<file path="config.mk">
export PLATFORM = ihp-sg13g2
export DESIGN_NAME = ncu_sii_ingress_flat
export DESIGN_NICKNAME = d
export VERILOG_FILES = /design/src/rtl/ncu_sii_pkg.sv /design/src/rtl/ncu_sii_ingress_if.sv /design/src/rtl/ncu_sii_pkt_fifo.sv /design/src/rtl/ncu_sii_ingress.sv /design/src/flat_wrapper.sv
export SDC_FILE = /design/constraint.sdc
export NUM_CORES = 1
export LEC_CHECK = 0
export BUFFER_PORTS_ARGS = -buffer_cell sg13g2_buf_2
export CAP_MARGIN = 10
export CORE_ASPECT_RATIO = 0.8
export CORE_UTILIZATION = 45
export DETAILED_ROUTE_END_ITERATION = 7
export PLACE_DENSITY_LB_ADDON = 0.25
export SETUP_SLACK_MARGIN = 0.2
export SLEW_MARGIN = 20
export SYNTH_ARGS = -nofsm -noshare
export SYNTH_HDL_FRONTEND = slang
export SYNTH_SLANG_ARGS = --single-unit
</file>
<file path="constraint.sdc">
create_clock -name iol2clk -period 1.7 [get_ports iol2clk]
set_clock_uncertainty 0.2 [all_clocks]
set_input_delay 0 -clock iol2clk [delete_from_list [all_inputs] [get_ports iol2clk]]
set_output_delay 0 -clock iol2clk [all_outputs]
set_load 0.03 [all_outputs]
</file>
<file path="src/rtl/ncu_sii_pkg.sv">
// rtl/ncu_sii_pkg.sv - shared types, widths and parity helper for the SII->NCU ingress path
package ncu_sii_pkg;

  localparam int NCU_SII_PL_BEATS = 4;
  localparam int NCU_SII_BEAT_W   = 32;
  localparam int NCU_SII_PL_W     = NCU_SII_PL_BEATS * NCU_SII_BEAT_W;
  localparam int NCU_SII_ENTRY_W  = NCU_SII_BEAT_W + NCU_SII_PL_W + 1;

  typedef enum logic [1:0] {
    ST_IDLE = 2'd0,
    ST_GNT  = 2'd1,
    ST_HDR  = 2'd2,
    ST_PL   = 2'd3
  } ncu_sii_state_e;

  // One FIFO entry: header, 4 payload beats (beat0 in the MSBs), sticky parity error.
  typedef struct packed {
    logic [NCU_SII_BEAT_W-1:0] hdr;
    logic [NCU_SII_PL_W-1:0]   data;
    logic                      perr;
  } ncu_sii_pkt_t;

  // High when either 16-bit half of a payload beat disagrees with its parity bit.
  function automatic logic beat_perr(input logic [NCU_SII_BEAT_W-1:0] d, input logic [1:0] p);
    return (p[0] != ^d[15:0]) || (p[1] != ^d[31:16]);
  endfunction

endpackage

</file>
<file path="src/rtl/ncu_sii_ingress_if.sv">
// rtl/ncu_sii_ingress_if.sv - SII request/data bus and NCU packet interface bundle
interface ncu_sii_ingress_if
  import ncu_sii_pkg::*;
#(
  parameter int CNT_W = 16
) ();

  logic                      sii_ncu_req;
  logic [NCU_SII_BEAT_W-1:0] sii_ncu_data;
  logic [1:0]                sii_ncu_dparity;
  logic                      ncu_sii_gnt;
  logic                      ncu_pkt_vld;
  logic                      ncu_pkt_rdy;
  logic [NCU_SII_BEAT_W-1:0] ncu_pkt_hdr;
  logic [NCU_SII_PL_W-1:0]   ncu_pkt_data;
  logic                      ncu_pkt_perr;
  logic                      ncu_sii_perr;
  logic [CNT_W-1:0]          ncu_pkt_cnt;

  // Environment side: the SII source and the NCU core sink.
  modport master (
    output sii_ncu_req, sii_ncu_data, sii_ncu_dparity, ncu_pkt_rdy,
    input  ncu_sii_gnt, ncu_pkt_vld, ncu_pkt_hdr, ncu_pkt_data,
    input  ncu_pkt_perr, ncu_sii_perr, ncu_pkt_cnt
  );

  // Ingress block side.
  modport slave (
    input  sii_ncu_req, sii_ncu_data, sii_ncu_dparity, ncu_pkt_rdy,
    output ncu_sii_gnt, ncu_pkt_vld, ncu_pkt_hdr, ncu_pkt_data,
    output ncu_pkt_perr, ncu_sii_perr, ncu_pkt_cnt
  );

endinterface

</file>
<file path="src/rtl/ncu_sii_pkt_fifo.sv">
// rtl/ncu_sii_pkt_fifo.sv - show-ahead packet FIFO with occupancy count
module ncu_sii_pkt_fifo
  import ncu_sii_pkg::*;
#(
  parameter int DEPTH = 4,
  parameter int WIDTH = NCU_SII_ENTRY_W
) (
  input  logic                   clk,
  input  logic                   rst_l,
  input  logic                   push,
  input  logic [WIDTH-1:0]       wdata,
  input  logic                   pop,
  output logic [WIDTH-1:0]       rdata,
  output logic                   vld,
  output logic [$clog2(DEPTH):0] count
);

  localparam int            AW   = $clog2(DEPTH);
  localparam logic [AW:0]   FULL = (AW+1)'(DEPTH);

  logic [WIDTH-1:0] mem_q [DEPTH];
  logic [WIDTH-1:0] mem_d [DEPTH];
  logic [AW-1:0]    wr_ptr_q, wr_ptr_d;
  logic [AW-1:0]    rd_ptr_q, rd_ptr_d;
  logic [AW:0]      count_q, count_d;
  logic             push_ok, pop_ok;

  // Next-state: pop from empty is dropped; push when full only lands if a pop frees the slot.
  always_comb begin
    pop_ok   = pop && (count_q != '0);
    push_ok  = push && ((count_q != FULL) || pop_ok);
    mem_d    = mem_q;
    wr_ptr_d = wr_ptr_q;
    rd_ptr_d = rd_ptr_q;
    if (push_ok) begin
      mem_d[wr_ptr_q] = wdata;
      wr_ptr_d        = wr_ptr_q + AW'(1);
    end
    if (pop_ok) begin
      rd_ptr_d = rd_ptr_q + AW'(1);
    end
    count_d = count_q + (AW+1)'(push_ok) - (AW+1)'(pop_ok);
  end

  // Storage and pointers; entries clear on reset so the head reads zero.
  always_ff @(posedge clk or negedge rst_l) begin
    if (!rst_l) begin
      for (int i = 0; i < DEPTH; i++) begin
        mem_q[i] <= '0;
      end
      wr_ptr_q <= '0;
      rd_ptr_q <= '0;
      count_q  <= '0;
    end else begin
      mem_q    <= mem_d;
      wr_ptr_q <= wr_ptr_d;
      rd_ptr_q <= rd_ptr_d;
      count_q  <= count_d;
    end
  end

  assign rdata = mem_q[rd_ptr_q];
  assign vld   = (count_q != '0);
  assign count = count_q;

endmodule

</file>
<file path="src/rtl/ncu_sii_ingress.sv">
// rtl/ncu_sii_ingress.sv - SII->NCU inbound packet receiver: grant, capture, parity, buffer
module ncu_sii_ingress
  import ncu_sii_pkg::*;
#(
  parameter int DEPTH = 4,
  parameter int CNT_W = 16
) (
  input  logic             iol2clk,
  input  logic             rst_l,
  ncu_sii_ingress_if.slave bus
);

  localparam int          AW       = $clog2(DEPTH);
  localparam logic [AW:0] FULL_CNT = (AW+1)'(DEPTH);
  localparam int          PART_W   = NCU_SII_PL_W - NCU_SII_BEAT_W;

  ncu_sii_state_e            state_q, state_d;
  logic [1:0]                beat_q, beat_d;
  logic [NCU_SII_BEAT_W-1:0] hdr_q, hdr_d;
  logic [PART_W-1:0]         pl_q, pl_d;
  logic                      perr_acc_q, perr_acc_d;
  logic                      gnt_q, gnt_d;
  logic                      sii_perr_q, sii_perr_d;
  logic [CNT_W-1:0]          cnt_q, cnt_d;

  logic                      beat_err;
  logic                      push;
  logic [AW:0]               fifo_count;
  ncu_sii_pkt_t              pkt_in;
  ncu_sii_pkt_t              pkt_out;

  assign beat_err = beat_perr(bus.sii_ncu_data, bus.sii_ncu_dparity);

  // The last beat bypasses the shift register so the packet is pushed on its own edge.
  assign pkt_in.hdr  = hdr_q;
  assign pkt_in.data = {pl_q, bus.sii_ncu_data};
  assign pkt_in.perr = perr_acc_q | beat_err;

  // Transfer sequencing: grant only from IDLE with room, then header and four payload beats.
  always_comb begin
    state_d    = state_q;
    beat_d     = beat_q;
    hdr_d      = hdr_q;
    pl_d       = pl_q;
    perr_acc_d = perr_acc_q;
    gnt_d      = 1'b0;
    sii_perr_d = 1'b0;
    cnt_d      = cnt_q;
    push       = 1'b0;
    case (state_q)
      ST_IDLE: begin
        if (bus.sii_ncu_req && (fifo_count != FULL_CNT)) begin
          state_d = ST_GNT;
          gnt_d   = 1'b1;
        end
      end
      ST_GNT: begin
        state_d = ST_HDR;
      end
      ST_HDR: begin
        hdr_d      = bus.sii_ncu_data;
        beat_d     = 2'd0;
        perr_acc_d = 1'b0;
        state_d    = ST_PL;
      end
      ST_PL: begin
        pl_d       = {pl_q[PART_W-NCU_SII_BEAT_W-1:0], bus.sii_ncu_data};
        perr_acc_d = perr_acc_q | beat_err;
        beat_d     = beat_q + 2'd1;
        if (beat_q == 2'(NCU_SII_PL_BEATS - 1)) begin
          push       = 1'b1;
          sii_perr_d = pkt_in.perr;
          cnt_d      = cnt_q + CNT_W'(1);
          state_d    = ST_IDLE;
        end
      end
      default: begin
        state_d = ST_IDLE;
      end
    endcase
  end

  // FSM, capture registers and registered status outputs.
  always_ff @(posedge iol2clk or negedge rst_l) begin
    if (!rst_l) begin
      state_q    <= ST_IDLE;
      beat_q     <= 2'd0;
      hdr_q      <= '0;
      pl_q       <= '0;
      perr_acc_q <= 1'b0;
      gnt_q      <= 1'b0;
      sii_perr_q <= 1'b0;
      cnt_q      <= '0;
    end else begin
      state_q    <= state_d;
      beat_q     <= beat_d;
      hdr_q      <= hdr_d;
      pl_q       <= pl_d;
      perr_acc_q <= perr_acc_d;
      gnt_q      <= gnt_d;
      sii_perr_q <= sii_perr_d;
      cnt_q      <= cnt_d;
    end
  end

  ncu_sii_pkt_fifo #(
    .DEPTH (DEPTH),
    .WIDTH (NCU_SII_ENTRY_W)
  ) u_fifo (
    .clk   (iol2clk),
    .rst_l (rst_l),
    .push  (push),
    .wdata (pkt_in),
    .pop   (bus.ncu_pkt_rdy),
    .rdata (pkt_out),
    .vld   (bus.ncu_pkt_vld),
    .count (fifo_count)
  );

  assign bus.ncu_sii_gnt  = gnt_q;
  assign bus.ncu_sii_perr = sii_perr_q;
  assign bus.ncu_pkt_cnt  = cnt_q;
  assign bus.ncu_pkt_hdr  = pkt_out.hdr;
  assign bus.ncu_pkt_data = pkt_out.data;
  assign bus.ncu_pkt_perr = pkt_out.perr;

endmodule
</file>
<file path="src/flat_wrapper.sv">
// flat-port wrapper written by rule: the top's interface ports become plain ports
module ncu_sii_ingress_flat import ncu_sii_pkg::*;
#(
  parameter int DEPTH = 4,
  parameter int CNT_W = 16
)
  (iol2clk, rst_l, bus_sii_ncu_req, bus_sii_ncu_data, bus_sii_ncu_dparity, bus_ncu_pkt_rdy, bus_ncu_sii_gnt, bus_ncu_pkt_vld, bus_ncu_pkt_hdr, bus_ncu_pkt_data, bus_ncu_pkt_perr, bus_ncu_sii_perr, bus_ncu_pkt_cnt);
  ncu_sii_ingress_if #(.CNT_W(CNT_W)) bus_i ();
  input  logic iol2clk;
  input  logic rst_l;
  input wire logic [$bits(bus_i.sii_ncu_req)-1:0] bus_sii_ncu_req;
  input wire logic [$bits(bus_i.sii_ncu_data)-1:0] bus_sii_ncu_data;
  input wire logic [$bits(bus_i.sii_ncu_dparity)-1:0] bus_sii_ncu_dparity;
  input wire logic [$bits(bus_i.ncu_pkt_rdy)-1:0] bus_ncu_pkt_rdy;
  output wire logic [$bits(bus_i.ncu_sii_gnt)-1:0] bus_ncu_sii_gnt;
  output wire logic [$bits(bus_i.ncu_pkt_vld)-1:0] bus_ncu_pkt_vld;
  output wire logic [$bits(bus_i.ncu_pkt_hdr)-1:0] bus_ncu_pkt_hdr;
  output wire logic [$bits(bus_i.ncu_pkt_data)-1:0] bus_ncu_pkt_data;
  output wire logic [$bits(bus_i.ncu_pkt_perr)-1:0] bus_ncu_pkt_perr;
  output wire logic [$bits(bus_i.ncu_sii_perr)-1:0] bus_ncu_sii_perr;
  output wire logic [$bits(bus_i.ncu_pkt_cnt)-1:0] bus_ncu_pkt_cnt;
  assign bus_i.sii_ncu_req = bus_sii_ncu_req;
  assign bus_i.sii_ncu_data = bus_sii_ncu_data;
  assign bus_i.sii_ncu_dparity = bus_sii_ncu_dparity;
  assign bus_i.ncu_pkt_rdy = bus_ncu_pkt_rdy;
  assign bus_ncu_sii_gnt = bus_i.ncu_sii_gnt;
  assign bus_ncu_pkt_vld = bus_i.ncu_pkt_vld;
  assign bus_ncu_pkt_hdr = bus_i.ncu_pkt_hdr;
  assign bus_ncu_pkt_data = bus_i.ncu_pkt_data;
  assign bus_ncu_pkt_perr = bus_i.ncu_pkt_perr;
  assign bus_ncu_sii_perr = bus_i.ncu_sii_perr;
  assign bus_ncu_pkt_cnt = bus_i.ncu_pkt_cnt;
  ncu_sii_ingress #(.DEPTH(DEPTH), .CNT_W(CNT_W)) u_core (.iol2clk(iol2clk), .rst_l(rst_l), .bus(bus_i));
endmodule
</file>
# Word-level counts from Yosys, hierarchy flattened
# Cells that the tools add are included.
dict set report totals {
  reg_bits 802
  out_inout_bits 180
  word_cells 66
}
dict set report classes {
  addsub 6
  n_lt_le_gt_ge 3
  n_eq_ne 9
  muxes 17
  n_bitwise 3
  n_reduce_logical 13
}
# op n
set op_table {}
lappend op_table {{644-bit bitwise mux} 1}
lappend op_table {{161-bit 2-to-1 mux} 3}
lappend op_table {{161-bit binary-select mux with 2-bit select} 1}
lappend op_table {{161-bit demux with 2-bit select} 1}
lappend op_table {{16-bit XOR reduction} 2}
lappend op_table {{16-bit by 1-bit adder with 16-bit output (second input constant)} 1}
lappend op_table {{2-bit case mux with 4 select lines} 1}
lappend op_table {{2-bit by 1-bit adder with 2-bit output (second input constant)} 3}
lappend op_table {{2-bit == test (second input constant)} 3}
lappend op_table {{3-bit >= comparator (second input constant)} 2}
lappend op_table {{1-bit 2-to-1 mux} 6}
lappend op_table {{2-bit NOT with 3-bit output} 2}
lappend op_table {{1-bit logical AND} 4}
lappend op_table {{2-bit 2-to-1 mux} 2}
lappend op_table {{2-bit by 1-bit != test with 1-bit output (second input constant)} 2}
lappend op_table {{2-bit case mux with 2 select lines} 1}
lappend op_table {{2-bit AND reduction} 2}
lappend op_table {{3-bit by 1-bit adder with 3-bit output} 1}
lappend op_table {{3-bit by 1-bit < comparator with 1-bit output (second input constant)} 1}
lappend op_table {{3-bit != test (second input constant)} 1}
lappend op_table {{3-bit nonzero test} 1}
lappend op_table {{3-bit by 1-bit subtractor with 3-bit output} 1}
lappend op_table {{2-bit by 1-bit == test with 1-bit output (second input constant)} 1}
lappend op_table {{2-bit logical NOT} 1}
lappend op_table {{5 further kinds} 7}

# Longest topological paths before layout
# Gate-level depths: netlist of run 1.
dict set report depth {
  ltp_word 6
  depth_mapped 12
  mapped_depth_nobuf 7
}

# Modules after synthesis
# Synthesis of run 1 repeated with hierarchy kept, for this count alone.
dict set report unflattened {
  hier_cells 2006
  area_unflattened_um2 64770.4
}
# module instances cells_per_inst area_per_inst_um2
set modules_own_cells {}
lappend modules_own_cells {ncu_sii_pkt_fifo 1 1616 53771.6}
lappend modules_own_cells {ncu_sii_ingress 1 390 10998.9}

# Least setup slack after synthesis of run 1
# OpenSTA, ideal clock, no wires.
dict set report synth_path {
  path_type {register to register}
  start {reg u_core.state_q[1]}
  end {reg u_core.cnt_q[15] (netlist: u_core.bus.ncu_pkt_cnt[15])}
  setup_ns 0.126
  arrival_ns 1.383
  required_ns 1.374
  setup_slack_ns -0.009
  path_stages_with_launch 13
  path_cell_list {dfrbpq_1 buf_8 nand2_2 buf_4 nor2_2 and3_2 buf_8 and4_1 buf_8 and3_2 buf_8 nand4_1 xnor2_1}
}
dict set report synth_between {
  elab_chain_len 2
}
# item line
set synth_lines {}
lappend synth_lines {{start: declaration} ncu_sii_ingress.sv:17} ;# ncu_sii_state_e state_q, state_d;
lappend synth_lines {{start signal: assignment} ncu_sii_ingress.sv:95} ;# state_q <= state_d;
lappend synth_lines {{2-bit == test} ncu_sii_ingress.sv:50} ;# case (state_q)
lappend synth_lines {{2-bit AND reduction (no line)} n/a}
lappend synth_lines {{end signal: assignment} ncu_sii_ingress.sv:102} ;# cnt_q <= cnt_d;
lappend synth_lines {{end: declaration} ncu_sii_ingress.sv:24} ;# logic [CNT_W-1:0] cnt_q, cnt_d;
# No other way between the ends.
# A chain may end at the register's enable or synchronous reset.

# Worst setup path in the final report of run 1
dict set report layout_path {
  start {reg u_core.beat_q[1]}
  end {reg u_core.u_fifo.wr_ptr_q[1]}
}
dict set report layout_between {
  elab_chain_len 4
}
# item line
set layout_lines {}
lappend layout_lines {{start: declaration} ncu_sii_ingress.sv:18} ;# logic [1:0] beat_q, beat_d;
lappend layout_lines {{start signal: assignment} ncu_sii_ingress.sv:96} ;# beat_q <= beat_d;
lappend layout_lines {{2-bit == test} ncu_sii_ingress.sv:70} ;# if (beat_q == 2'(NCU_SII_PL_BEATS - 1)) begin
lappend layout_lines {{1-bit 2-to-1 mux} ncu_sii_ingress.sv:70}
lappend layout_lines {{1-bit 2-to-1 mux} ncu_sii_ingress.sv:50}
lappend layout_lines {{1-bit logical AND} ncu_sii_pkt_fifo.sv:31} ;# push_ok = push && ((count_q != FULL) || pop_ok);
lappend layout_lines {{end signal: assignment} ncu_sii_pkt_fifo.sv:56} ;# wr_ptr_q <= wr_ptr_d;
lappend layout_lines {{end: declaration} ncu_sii_pkt_fifo.sv:23} ;# logic [AW-1:0] wr_ptr_q, wr_ptr_d;
# No other way between the ends.

==> flow_summary.yaml, run 1 <==
status:
  status: "finished with violations"
  failed_checks: "fanout limit"
placed_design:
  portBuffers: 217
  dpl_worst_slack_ns: -0.2478
  place_inst: 2483
  place_area_sq_um: 67220
  dp_hpwl_mm: 91.84
  gp_congestion: 0.5015
final_layout:
  layout-drive-gt1-share: 0.2370
  finalInstanceArea_sq_um: 80400
  area_growth_pct: 25.02
  fin_cells: 2759
  n_antenna_cell: 0
  nets: 2787
clock_network:
  clock_path_buffers: 3
  worstSkewPairLatency_ns: 0.36
  cts_htree_levels: 4
  clock-sinks: 802
  clk_pin_slew_ns: 0.03
  cts_tree: "done"
  cts_root_buf: "buf_16"
  cts_buffers: 118
sta:
  fin_crit_sh: 0.9848
  hold_viol: 0
  drv_slew: 0
  timing.hold.ws_ns: 0.06774
  drv_fanout: 1
  setup_violations: 0
  period_needed_ns: 1.674
  fin_ws_ns: 0.02578
  tightest_slew_ns: 0.3450
  maxSlewHeadroom: 0.8624
  max_clock_freq_ghz: 0.5973
  rsz0062_at_grt: "true"
detailed_routing:
  num_vias: 19320
  first_pass_iters: 5
  wire_per_inst_microns: 45.45
  drt_wl_total_mm: 125.4
  drc: 0
  via_per_inst: 7.004
  drtAntennaViolNets: 0
  drt-initial-drc-count: 849
run:
  maxCapViolations: 0
min_path:
  hp-class: "flip-flop to flip-flop"
  hold_path_depth: 1
setup_path:
  worst-path-buf-inv: 10
  crit_cells: 15
  slowest_stage: "dfrbpq_2"
  ff2ff_path_depth: 15
  max_stage_delay_ns: 0.19
  crit_arrival_ns: 1.70
  start_kind: "flip-flop"
  critPathMaxFanout: 3
  crit_type: "flip-flop to flip-flop"
  path_delay_family: "buffers and inverters"
  cpMostUsedCell: "buf_1"
  cp_cell_sequence: "nand2_2 > or2_1 > nor2_2 > and2_1 > buf_2 > buf_2 > buf_2 > buf_1 > buf_1 > buf_1 > buf_1 > buf_1 > buf_1 > buf_1 > xnor2_1"
  endpoint_kind: "flip-flop"
  crit_required_ns: 1.73
floorplanning:
  die_w_microns: 457.7
  coreArea_sq_um: 142100
  die_y_microns: 373.1
  ioPinCount: 218
  die-area_sq_um: 170800
  initial_core_util: 0.4526
  num_rows: 89
  tap_cells: 0
yosys:
  netlist-cell-type-count: 29
  yosys_warnings: 1
  yosysTopAreaCellShare: 0.6109
  synth_flop_cell: "dfrbpq_1"
  synth_fp_nets: 2207
  synthesis.area_sq_um: 64310
  yosysSeqAreaShare: 0.6109
  yosys.area.top_type: "dfrbpq_1"
  synth_common_cells: "802 x dfrbpq_1, 770 x mux2_1, 218 x buf_1, 161 x mux4_1, 73 x buf_8"
  synthCells: 2169
  syn_area_per_cell_sq_um: 29.65
  ys_ff_latch: 802
  synthTopCellsByArea: "dfrbpq_1 61%, mux2_1 22%, mux4_1 9.5%"
  yosysMostFrequentCell: "dfrbpq_1"
power_and_ir_drop:
  ir_drop_v: 0.02272
  power_leakage_uw: 4.763
  power_density_nw_per_um2: 1100
  finalPower_uw: 88420
grt:
  grt_use_total: 0.09307
  grt_max_degree: 17
  grt-ovfl-total: 0
  first_global_vias: 21710
  grt_pass1_wl_mm: 182.5
  antenna_found_initial: 1
cells in the final DEF (no fill, tap or decap), types with 9 or more instances in the layout:
cell type | netlist | final
dfrbpq_1 | 802 | 796
dlygate4sd3_1 | 0 | 35
nor2_1 | 14 | 10
xnor2_1 | 43 | 43
buf_16 | 0 | 257
o21ai_1 | 9 | 9
buf_2 | 10 | 144
nand2_1 | 13 | 12
xor2_1 | 10 | 10
buf_4 | 5 | 127
buf_8 | 73 | 105
mux2_1 | 770 | 770
buf_1 | 218 | 228
mux4_1 | 161 | 161
area by class of cell:
type	instances	area, sq um
timing repair buffer	766	13610
sequential	802	39300
clock buffer	130	5897
inverter	4	21.77
fill	6461	61700
multi-input combinational	1057	21570
what timing repair did:
action,in CTS,in global routing
setup buffers,56,55
hold buffers,35,0
pin swaps,5,10
setup endpoints to repair,783,872
hold endpoints to repair,236,0
resized for setup,319,242
registers in the layout, summed over array words and instances, names as in the netlist:
name                     cells
u_core.u_fifo.mem_q        644
u_core.hdr_q                32
u_core.pl_q                 96
u_core.perr_acc_q            1
u_core.bus.ncu_sii_gnt       1
u_core.bus.ncu_sii_perr      1
u_core.bus.ncu_pkt_cnt      16
u_core.state_q               2
u_core.u_fifo.wr_ptr_q       2
u_core.beat_q                2
u_core.u_fifo.count          3
u_core.u_fifo.rd_ptr_q       2
worst register-to-register path: stages, from the launching register on:
cell	delay, ns
dfrbpq_2	0.19
nand2_2	0.07
or2_1	0.13
nor2_2	0.08
and2_1	0.12
buf_2	0.08
buf_2	0.07
buf_2	0.07
buf_1	0.06
buf_1	0.07
buf_1	0.07
buf_1	0.06
buf_1	0.06
buf_1	0.07
buf_1	0.07
xnor2_1	0.08
path summary, 6_finish.rpt:
kind	endpoint	startpoint	slack, ns
setup / recovery	u_core.u_fifo.wr_ptr_q[1]	u_core.beat_q[1]	0.03
hold / removal	u_core.bus.ncu_pkt_cnt[15]	u_core.bus.ncu_pkt_cnt[15]	0.07
setup reg to reg	u_core.u_fifo.wr_ptr_q[1]	u_core.beat_q[1]	0.03
hold reg to reg	u_core.bus.ncu_pkt_cnt[15]	u_core.bus.ncu_pkt_cnt[15]	0.07
max in group asynchronous	u_core.u_fifo.mem_q[140]	rst_l	0.48
min in group asynchronous	u_core.u_fifo.mem_q[343]	rst_l	0.26
per-layer routing:
layer	global-route usage	vias up	wire length, microns
Metal2	0.2170	9419	65780
Metal1	-	9785	-
Metal5	0	-	14
Metal4	0.0008078	2	1037
Metal3	0.1594	117	58560
power breakdown:
group          total, uW  switching, uW  internal (uW)
Clock              16700           5650          11100
Sequential         42700           4470          38200
Combinational      29000          11600          17400
cell families after synthesis:
kind of cell           synth area share
AO/OA/AOI/OAI                  0.002453
buffers and inverters           0.05425
AND/OR/NAND/NOR                0.007787
flip-flops                       0.6109
XOR/XNOR                        0.01196
multiplexers                     0.3126
stage by stage:
stage / util / TNS, ns
2_1_floorplan: - / 0
3_3_place_gp: 0.4730 / -0.8413
3_5_place_dp: 0.4731 / -5.206
4_1_cts: 0.5424 / 0
5_1_grt: 0.5658 / -0.6887
6_report: 0.5658 / 0
Note: power is estimated with default switching activity, not from simulation.
==> inputs of run 2 (changes only) <==
Settings changed: CELL_PAD_IN_SITES_DETAIL_PLACEMENT from default to 0, CELL_PAD_IN_SITES_GLOBAL_PLACEMENT from default to 1.
==> flow_summary.yaml, run 2 (synthesis gave the netlist of run 1 again) <==
status:
  status: "finished with violations"
  failed_checks: "fanout limit"
setup_path:
  path_delay_family: "simple AND/OR/NAND/NOR gates"
  crit_required_ns: 1.73
  cp_cell_sequence: "nand2_2 > or2_1 > nor2_2 > and2_1 > and2_2 > buf_16 > buf_16 > buf_16 > buf_16 > mux2_1"
  critPathMaxFanout: 8
  crit_arrival_ns: 1.62
  worst-path-buf-inv: 4
  crit_type: "flip-flop to flip-flop"
  start_kind: "flip-flop"
  max_stage_delay_ns: 0.19
  endpoint_kind: "flip-flop"
  slowest_stage: "dfrbpq_2"
  cpMostUsedCell: "buf_16"
detailed_routing:
  metal3WireLength_mm: 58.02
  via_per_inst: 6.990
  wl_metal2_mm: 65.78
  num_vias: 19430
  drc: 0
  drtAntennaViolNets: 0
  wire_per_inst_microns: 44.92
  drt-initial-drc-count: 816
  wl_metal4_mm: 1.030
  drt_wl_total_mm: 124.8
  first_pass_iters: 4
grt:
  grt_use_total: 0.09248
  first_global_vias: 21910
  grt-ovfl-total: 0
  antenna_found_initial: 2
  grt_max_degree: 17
  grt_pass1_wl_mm: 182.0
floorplanning:
  die-area_sq_um: 170800
  initial_core_util: 0.4526
  coreArea_sq_um: 142100
  num_rows: 89
  tap_cells: 0
  ioPinCount: 218
  die_w_microns: 457.7
  die_y_microns: 373.1
placed_design:
  portBuffers: 217
  place_area_sq_um: 67300
  dp_hpwl_mm: 90.65
  gp_congestion: 0.5002
  place_inst: 2483
power_and_ir_drop:
  ir_drop_v: 0.01347
  power_density_nw_per_um2: 1094
  power_leakage_uw: 4.709
sta:
  drv_slew: 0
  period_needed_ns: 1.581
  setup_violations: 0
  maxSlewHeadroom: 0.8292
  drv_fanout: 1
  tightest_slew_ns: 0.4282
  setup_tns_ns: 0
  hold_viol: 0
  rsz0062_at_grt: "true"
  max_clock_freq_ghz: 0.6324
  fin_crit_sh: 0.9301
final_layout:
  largest_reg_flops: 644
  multi_input_area_sq_um: 21580
  final_cell_mix: "796 x dfrbpq_1, 770 x mux2_1, 304 x buf_16"
  nFillCells: 6277
  n_antenna_cell: 0
  top_regs: "u_core.u_fifo.mem_q (644), u_core.pl_q (96), u_core.hdr_q (32)"
  regArea_sq_um: 39300
  final_common_cell: "dfrbpq_1"
  top_register: "u_core.u_fifo.mem_q"
  finalInstanceArea_sq_um: 82420
  nets: 2807
  layout-drive-gt1-share: 0.2494
  area_growth_pct: 28.15
  fin_cells: 2779
clock_network:
  cts_root_buf: "buf_16"
  clock-sinks: 802
  cts_buffers: 118
  worstSkewPairLatency_ns: 0.36
  clk_pin_slew_ns: 0.03
  clock_path_buffers: 3
  cts_htree_levels: 4
  cts_tree: "done"
min_path:
  hp-class: "flip-flop to flip-flop"
run:
  maxCapViolations: 0
run 2: changes by cell type in the layout (fill, tap and decap cells not counted), moves of 2 or more:
cell and change:
nand2_2 +2, buf_8 +8, nand2_1 -2, buf_16 +47
buf_4 -5, buf_2 -16, nor2_1 -2, nor2_2 +2
buf_1 -14
run 2: what timing repair did:
action | in CTS | in global routing
setup buffers | 62 | 69
endpoints found under the setup margin | 785 | 792
gates resized for setup | 366 | 348
pin swaps | 12 | 14
hold buffers | 35 | 0
hold endpoints to repair | 206 | 0
run 2: report_power, final:
group / internal [uW] / total [uW] / switching, uW
sequential: 38300 / 42500 / 4280
clock: 11100 / 16700 / 5630
combinational: 19000 / 30900 / 11900
run 2: worst paths after layout:
kind	end	cells after the start	slack, ns	startpoint
setup / recovery	u_core.u_fifo.mem_q[142]	10	0.12	u_core.state_q[1]
hold / removal	u_core.bus.ncu_pkt_cnt[10]	1	0.08	u_core.bus.ncu_pkt_cnt[10]
setup reg to reg	u_core.u_fifo.mem_q[142]	10	0.12	u_core.state_q[1]
hold reg to reg	u_core.bus.ncu_pkt_cnt[10]	1	0.08	u_core.bus.ncu_pkt_cnt[10]
max in group asynchronous	u_core.u_fifo.mem_q[626]	5	0.41	rst_l
min in group asynchronous	u_core.u_fifo.mem_q[531]	2	0.18	rst_l
run 2: area by class of cell:
type	instances	area share
Sequential cell	802	0.4769
Multi-Input combinational cell	1057	0.2619
Timing Repair Buffer	786	0.1895
Clock buffer	130	0.07155
Inverter	4	0.0002642
run 2: stage by stage:
step | hold WS, ns | utilization | setup WS, ns | power, uW
detailed placement | 0.06927 | 0.4736 | 0.01395 | 67160
global placement | 0.07041 | 0.4736 | 0.03546 | 66690
global route | 0.03696 | 0.5800 | 0.05119 | 93490
floorplan | -0.1030 | - | 0.02840 | 59180
CTS | 0.009302 | 0.5462 | 0.1028 | 87480
finish | 0.07780 | 0.5800 | 0.1187 | 90130
run 2: routing by layer:
metal / GRT usage / up-vias / share of wire
Metal4: 0 / 2 / 0.0083
Metal5: 0 / - / 0.000056
Metal1: - / 9825 / -
Metal2: 0.2176 / 9474 / 0.53
Metal3: 0.1575 / 125 / 0.46
run 2: worst register-to-register path: cells and delay by family (launching register included):
| family | cells | stage delay, ns |
|---|---|---|
| buffers and inverters | 4 | 0.35 |
| and+or+nand+nor | 5 | 0.58 |
| DFF | 1 | 0.19 |
| muxes | 1 | 0.15 |
==> inputs of run 3 (changes only) <==
Settings changed: ABC_AREA from default to 1, CORE_UTILIZATION 45 to 44.
==> flow_summary.yaml, run 3 <==
final_layout:
  top_register: "u_core.u_fifo.mem_q"
  final_common_cell: "nand2_1"
  nets: 4607
  largest_reg_flops: 644
  finalInstanceArea_sq_um: 83510
  top_regs: "u_core.u_fifo.mem_q (644), u_core.pl_q (96), u_core.hdr_q (32)"
  final_cell_mix: "1041 x nand2_1, 793 x dfrbpq_1, 770 x o21ai_1"
  n_antenna_cell: 0
  area_growth_pct: 30.39
  layout-drive-gt1-share: 0.1968
sta:
  hold_viol: 0
  rsz0062_at_grt: "true"
  fin_crit_sh: 0.9515
  fin_ws_ns: 0.08239
  setup_violations: 0
  period_needed_ns: 1.618
  max_clock_freq_ghz: 0.6182
  tightest_slew_ns: 0.3104
  drv_fanout: 1
  maxSlewHeadroom: 0.8762
  drv_slew: 0
detailed_routing:
  wire_per_inst_microns: 31.94
  drc: 0
  drt-initial-drc-count: 1302
  num_vias: 28870
  first_pass_iters: 5
  drt_wl_total_mm: 146.3
  via_per_inst: 6.306
  drtAntennaViolNets: 0
placed_design:
  place_area_sq_um: 69420
  dpl_worst_slack_ns: -0.04497
  portBuffers: 217
  dp_hpwl_mm: 109.0
  gp_congestion: 0.5081
yosys:
  yosys_warnings: 1
  yosysTopAreaCellShare: 0.6136
  synth_flop_cell: "dfrbpq_1"
  synthesis.area_sq_um: 64040
  synth_common_cells: "1114 x nand2_1, 802 x dfrbpq_1, 770 x o21ai_1, 330 x a21oi_1, 183 x inv_1"
  yosysMostFrequentCell: "nand2_1"
  yosys.area.top_type: "dfrbpq_1"
  ys_ff_latch: 802
  synth_fp_nets: 3788
  yosysSeqAreaShare: 0.6136
  netlist-cell-type-count: 23
  syn_area_per_cell_sq_um: 17.08
  synthCells: 3750
  synthTopCellsByArea: "dfrbpq_1 61%, nand2_1 13%, o21ai_1 11%"
status:
  status: "finished with violations"
  failed_checks: "fanout limit"
power_and_ir_drop:
  power_leakage_uw: 4.475
  power_density_nw_per_um2: 1010
  ir_drop_v: 0.02112
grt:
  grt_max_degree: 17
  antenna_found_initial: 0
  first_global_vias: 29660
  grt_use_total: 0.1049
  grt-ovfl-total: 0
  grt_pass1_wl_mm: 215.6
floorplanning:
  num_rows: 89
  tap_cells: 0
  die_y_microns: 376.2
  ioPinCount: 218
  coreArea_sq_um: 143400
  die-area_sq_um: 173600
  initial_core_util: 0.4466
  die_w_microns: 461.5
clock_network:
  cts_root_buf: "buf_16"
  clock_path_buffers: 3
  cts_htree_levels: 4
  worstSkewPairLatency_ns: 0.36
  clk_pin_slew_ns: 0.02
  cts_buffers: 118
  clock-sinks: 802
  cts_tree: "done"
setup_path:
  crit_required_ns: 1.73
  endpoint_kind: "flip-flop"
  start_kind: "flip-flop"
  path_delay_family: "simple AND/OR/NAND/NOR gates"
  cp_cell_sequence: "nand2_2 > nor2_2 > buf_8 > buf_16 > nand4_1 > nor3_2 > nand3_1 > nor3_2 > nand3_1 > xnor2_1"
  crit_arrival_ns: 1.65
  critPathMaxFanout: 3
  slowest_stage: "dfrbpq_2"
  crit_type: "flip-flop to flip-flop"
  worst-path-buf-inv: 2
  max_stage_delay_ns: 0.19
run:
  maxCapViolations: 0
min_path:
  hp-class: "flip-flop to flip-flop"
run 3: cell types whose count changed after synthesis, sizes merged, moves of 7 or more:
cell,change
nand2,+1100
mux2,-770
o21ai,+761
a21oi,+324
inv,+180
mux4,-161
a22oi,+159
buf,-16
nor2b,+7
run 3: worst register-to-register path, delay by kind of cell (launching register included):
kind,cells,stage delay (ns)
simple gates,7,0.83
xor+xnor,1,0.11
buf+inv,2,0.17
flops,1,0.19
run 3: repair_timing:
action	in CTS	in global routing
hold buffers	35	0
resized for setup	341	511
setup endpoints to repair	740	815
endpoints found under the hold margin	222	0
pin swaps	63	66
setup buffers	10	58
run 3: worst paths after layout:
kind / startpoint / endpoint / slack (ns) / cells after the start
max in group asynchronous: rst_l / u_core.u_fifo.mem_q[52] / 0.26 / 7
min in group asynchronous: rst_l / u_core.u_fifo.mem_q[310] / 0.25 / 3
hold reg to reg: u_core.bus.ncu_pkt_cnt[15] / u_core.bus.ncu_pkt_cnt[15] / 0.07 / 1
hold / removal: u_core.bus.ncu_pkt_cnt[15] / u_core.bus.ncu_pkt_cnt[15] / 0.07 / 1
setup reg to reg: u_core.beat_q[1] / u_core.bus.ncu_pkt_cnt[15] / 0.08 / 10
setup / recovery: u_core.beat_q[1] / u_core.bus.ncu_pkt_cnt[15] / 0.08 / 10
run 3: cell type report:
| class | count | area, sq um |
|---|---|---|
| repair buffers | 989 | 15880 |
| flip-flops and latches | 802 | 39310 |
| inverters | 184 | 1018 |
| multi-input cells | 2474 | 21410 |
| clock buffers | 130 | 5897 |
| fillers | 7223 | 59890 |
run 3: per-stage QoR:
stage / total power [uW] / instances / setup TNS [ns] / hold WS (ns) / util
6_report: 84360 / 4579 / 0 / 0.07049 / 0.5823
5_1_grt: 88350 / 4579 / -0.01675 / 0.08271 / 0.5823
4_1_cts: 82040 / 4521 / 0 / 0.04947 / 0.5457
3_5_place_dp: 62310 / 4346 / -0.1696 / 0.05893 / 0.4841
3_3_place_gp: 62000 / 4344 / 0 / 0.06001 / 0.4840
2_1_floorplan: 52370 / 3750 / 0 / -0.1030 / -
run 3: kinds of logic after synthesis:
| logic type | synth area share |
|---|---|
| compound gates | 0.1831 |
| flops | 0.6136 |
| buf+inv | 0.05868 |
| xor+xnor | 0.01133 |
| simple gates | 0.1333 |
run 3: report_power, final:
group          internal (uW)  switching (uW)
Sequential             36700            2950
Combinational          11800           16000
Clock                  11100            5710
Total                  59700           24700
run 3: per-layer routing:
metal   GRT usage  wire length, microns  vias to the layer above
Metal5          0                    67                        -
Metal4  0.0002388                  1928                       11
Metal3     0.1934                 72840                      346
Metal2     0.2281                 71430                    13640
Metal1          -                     -                    14880
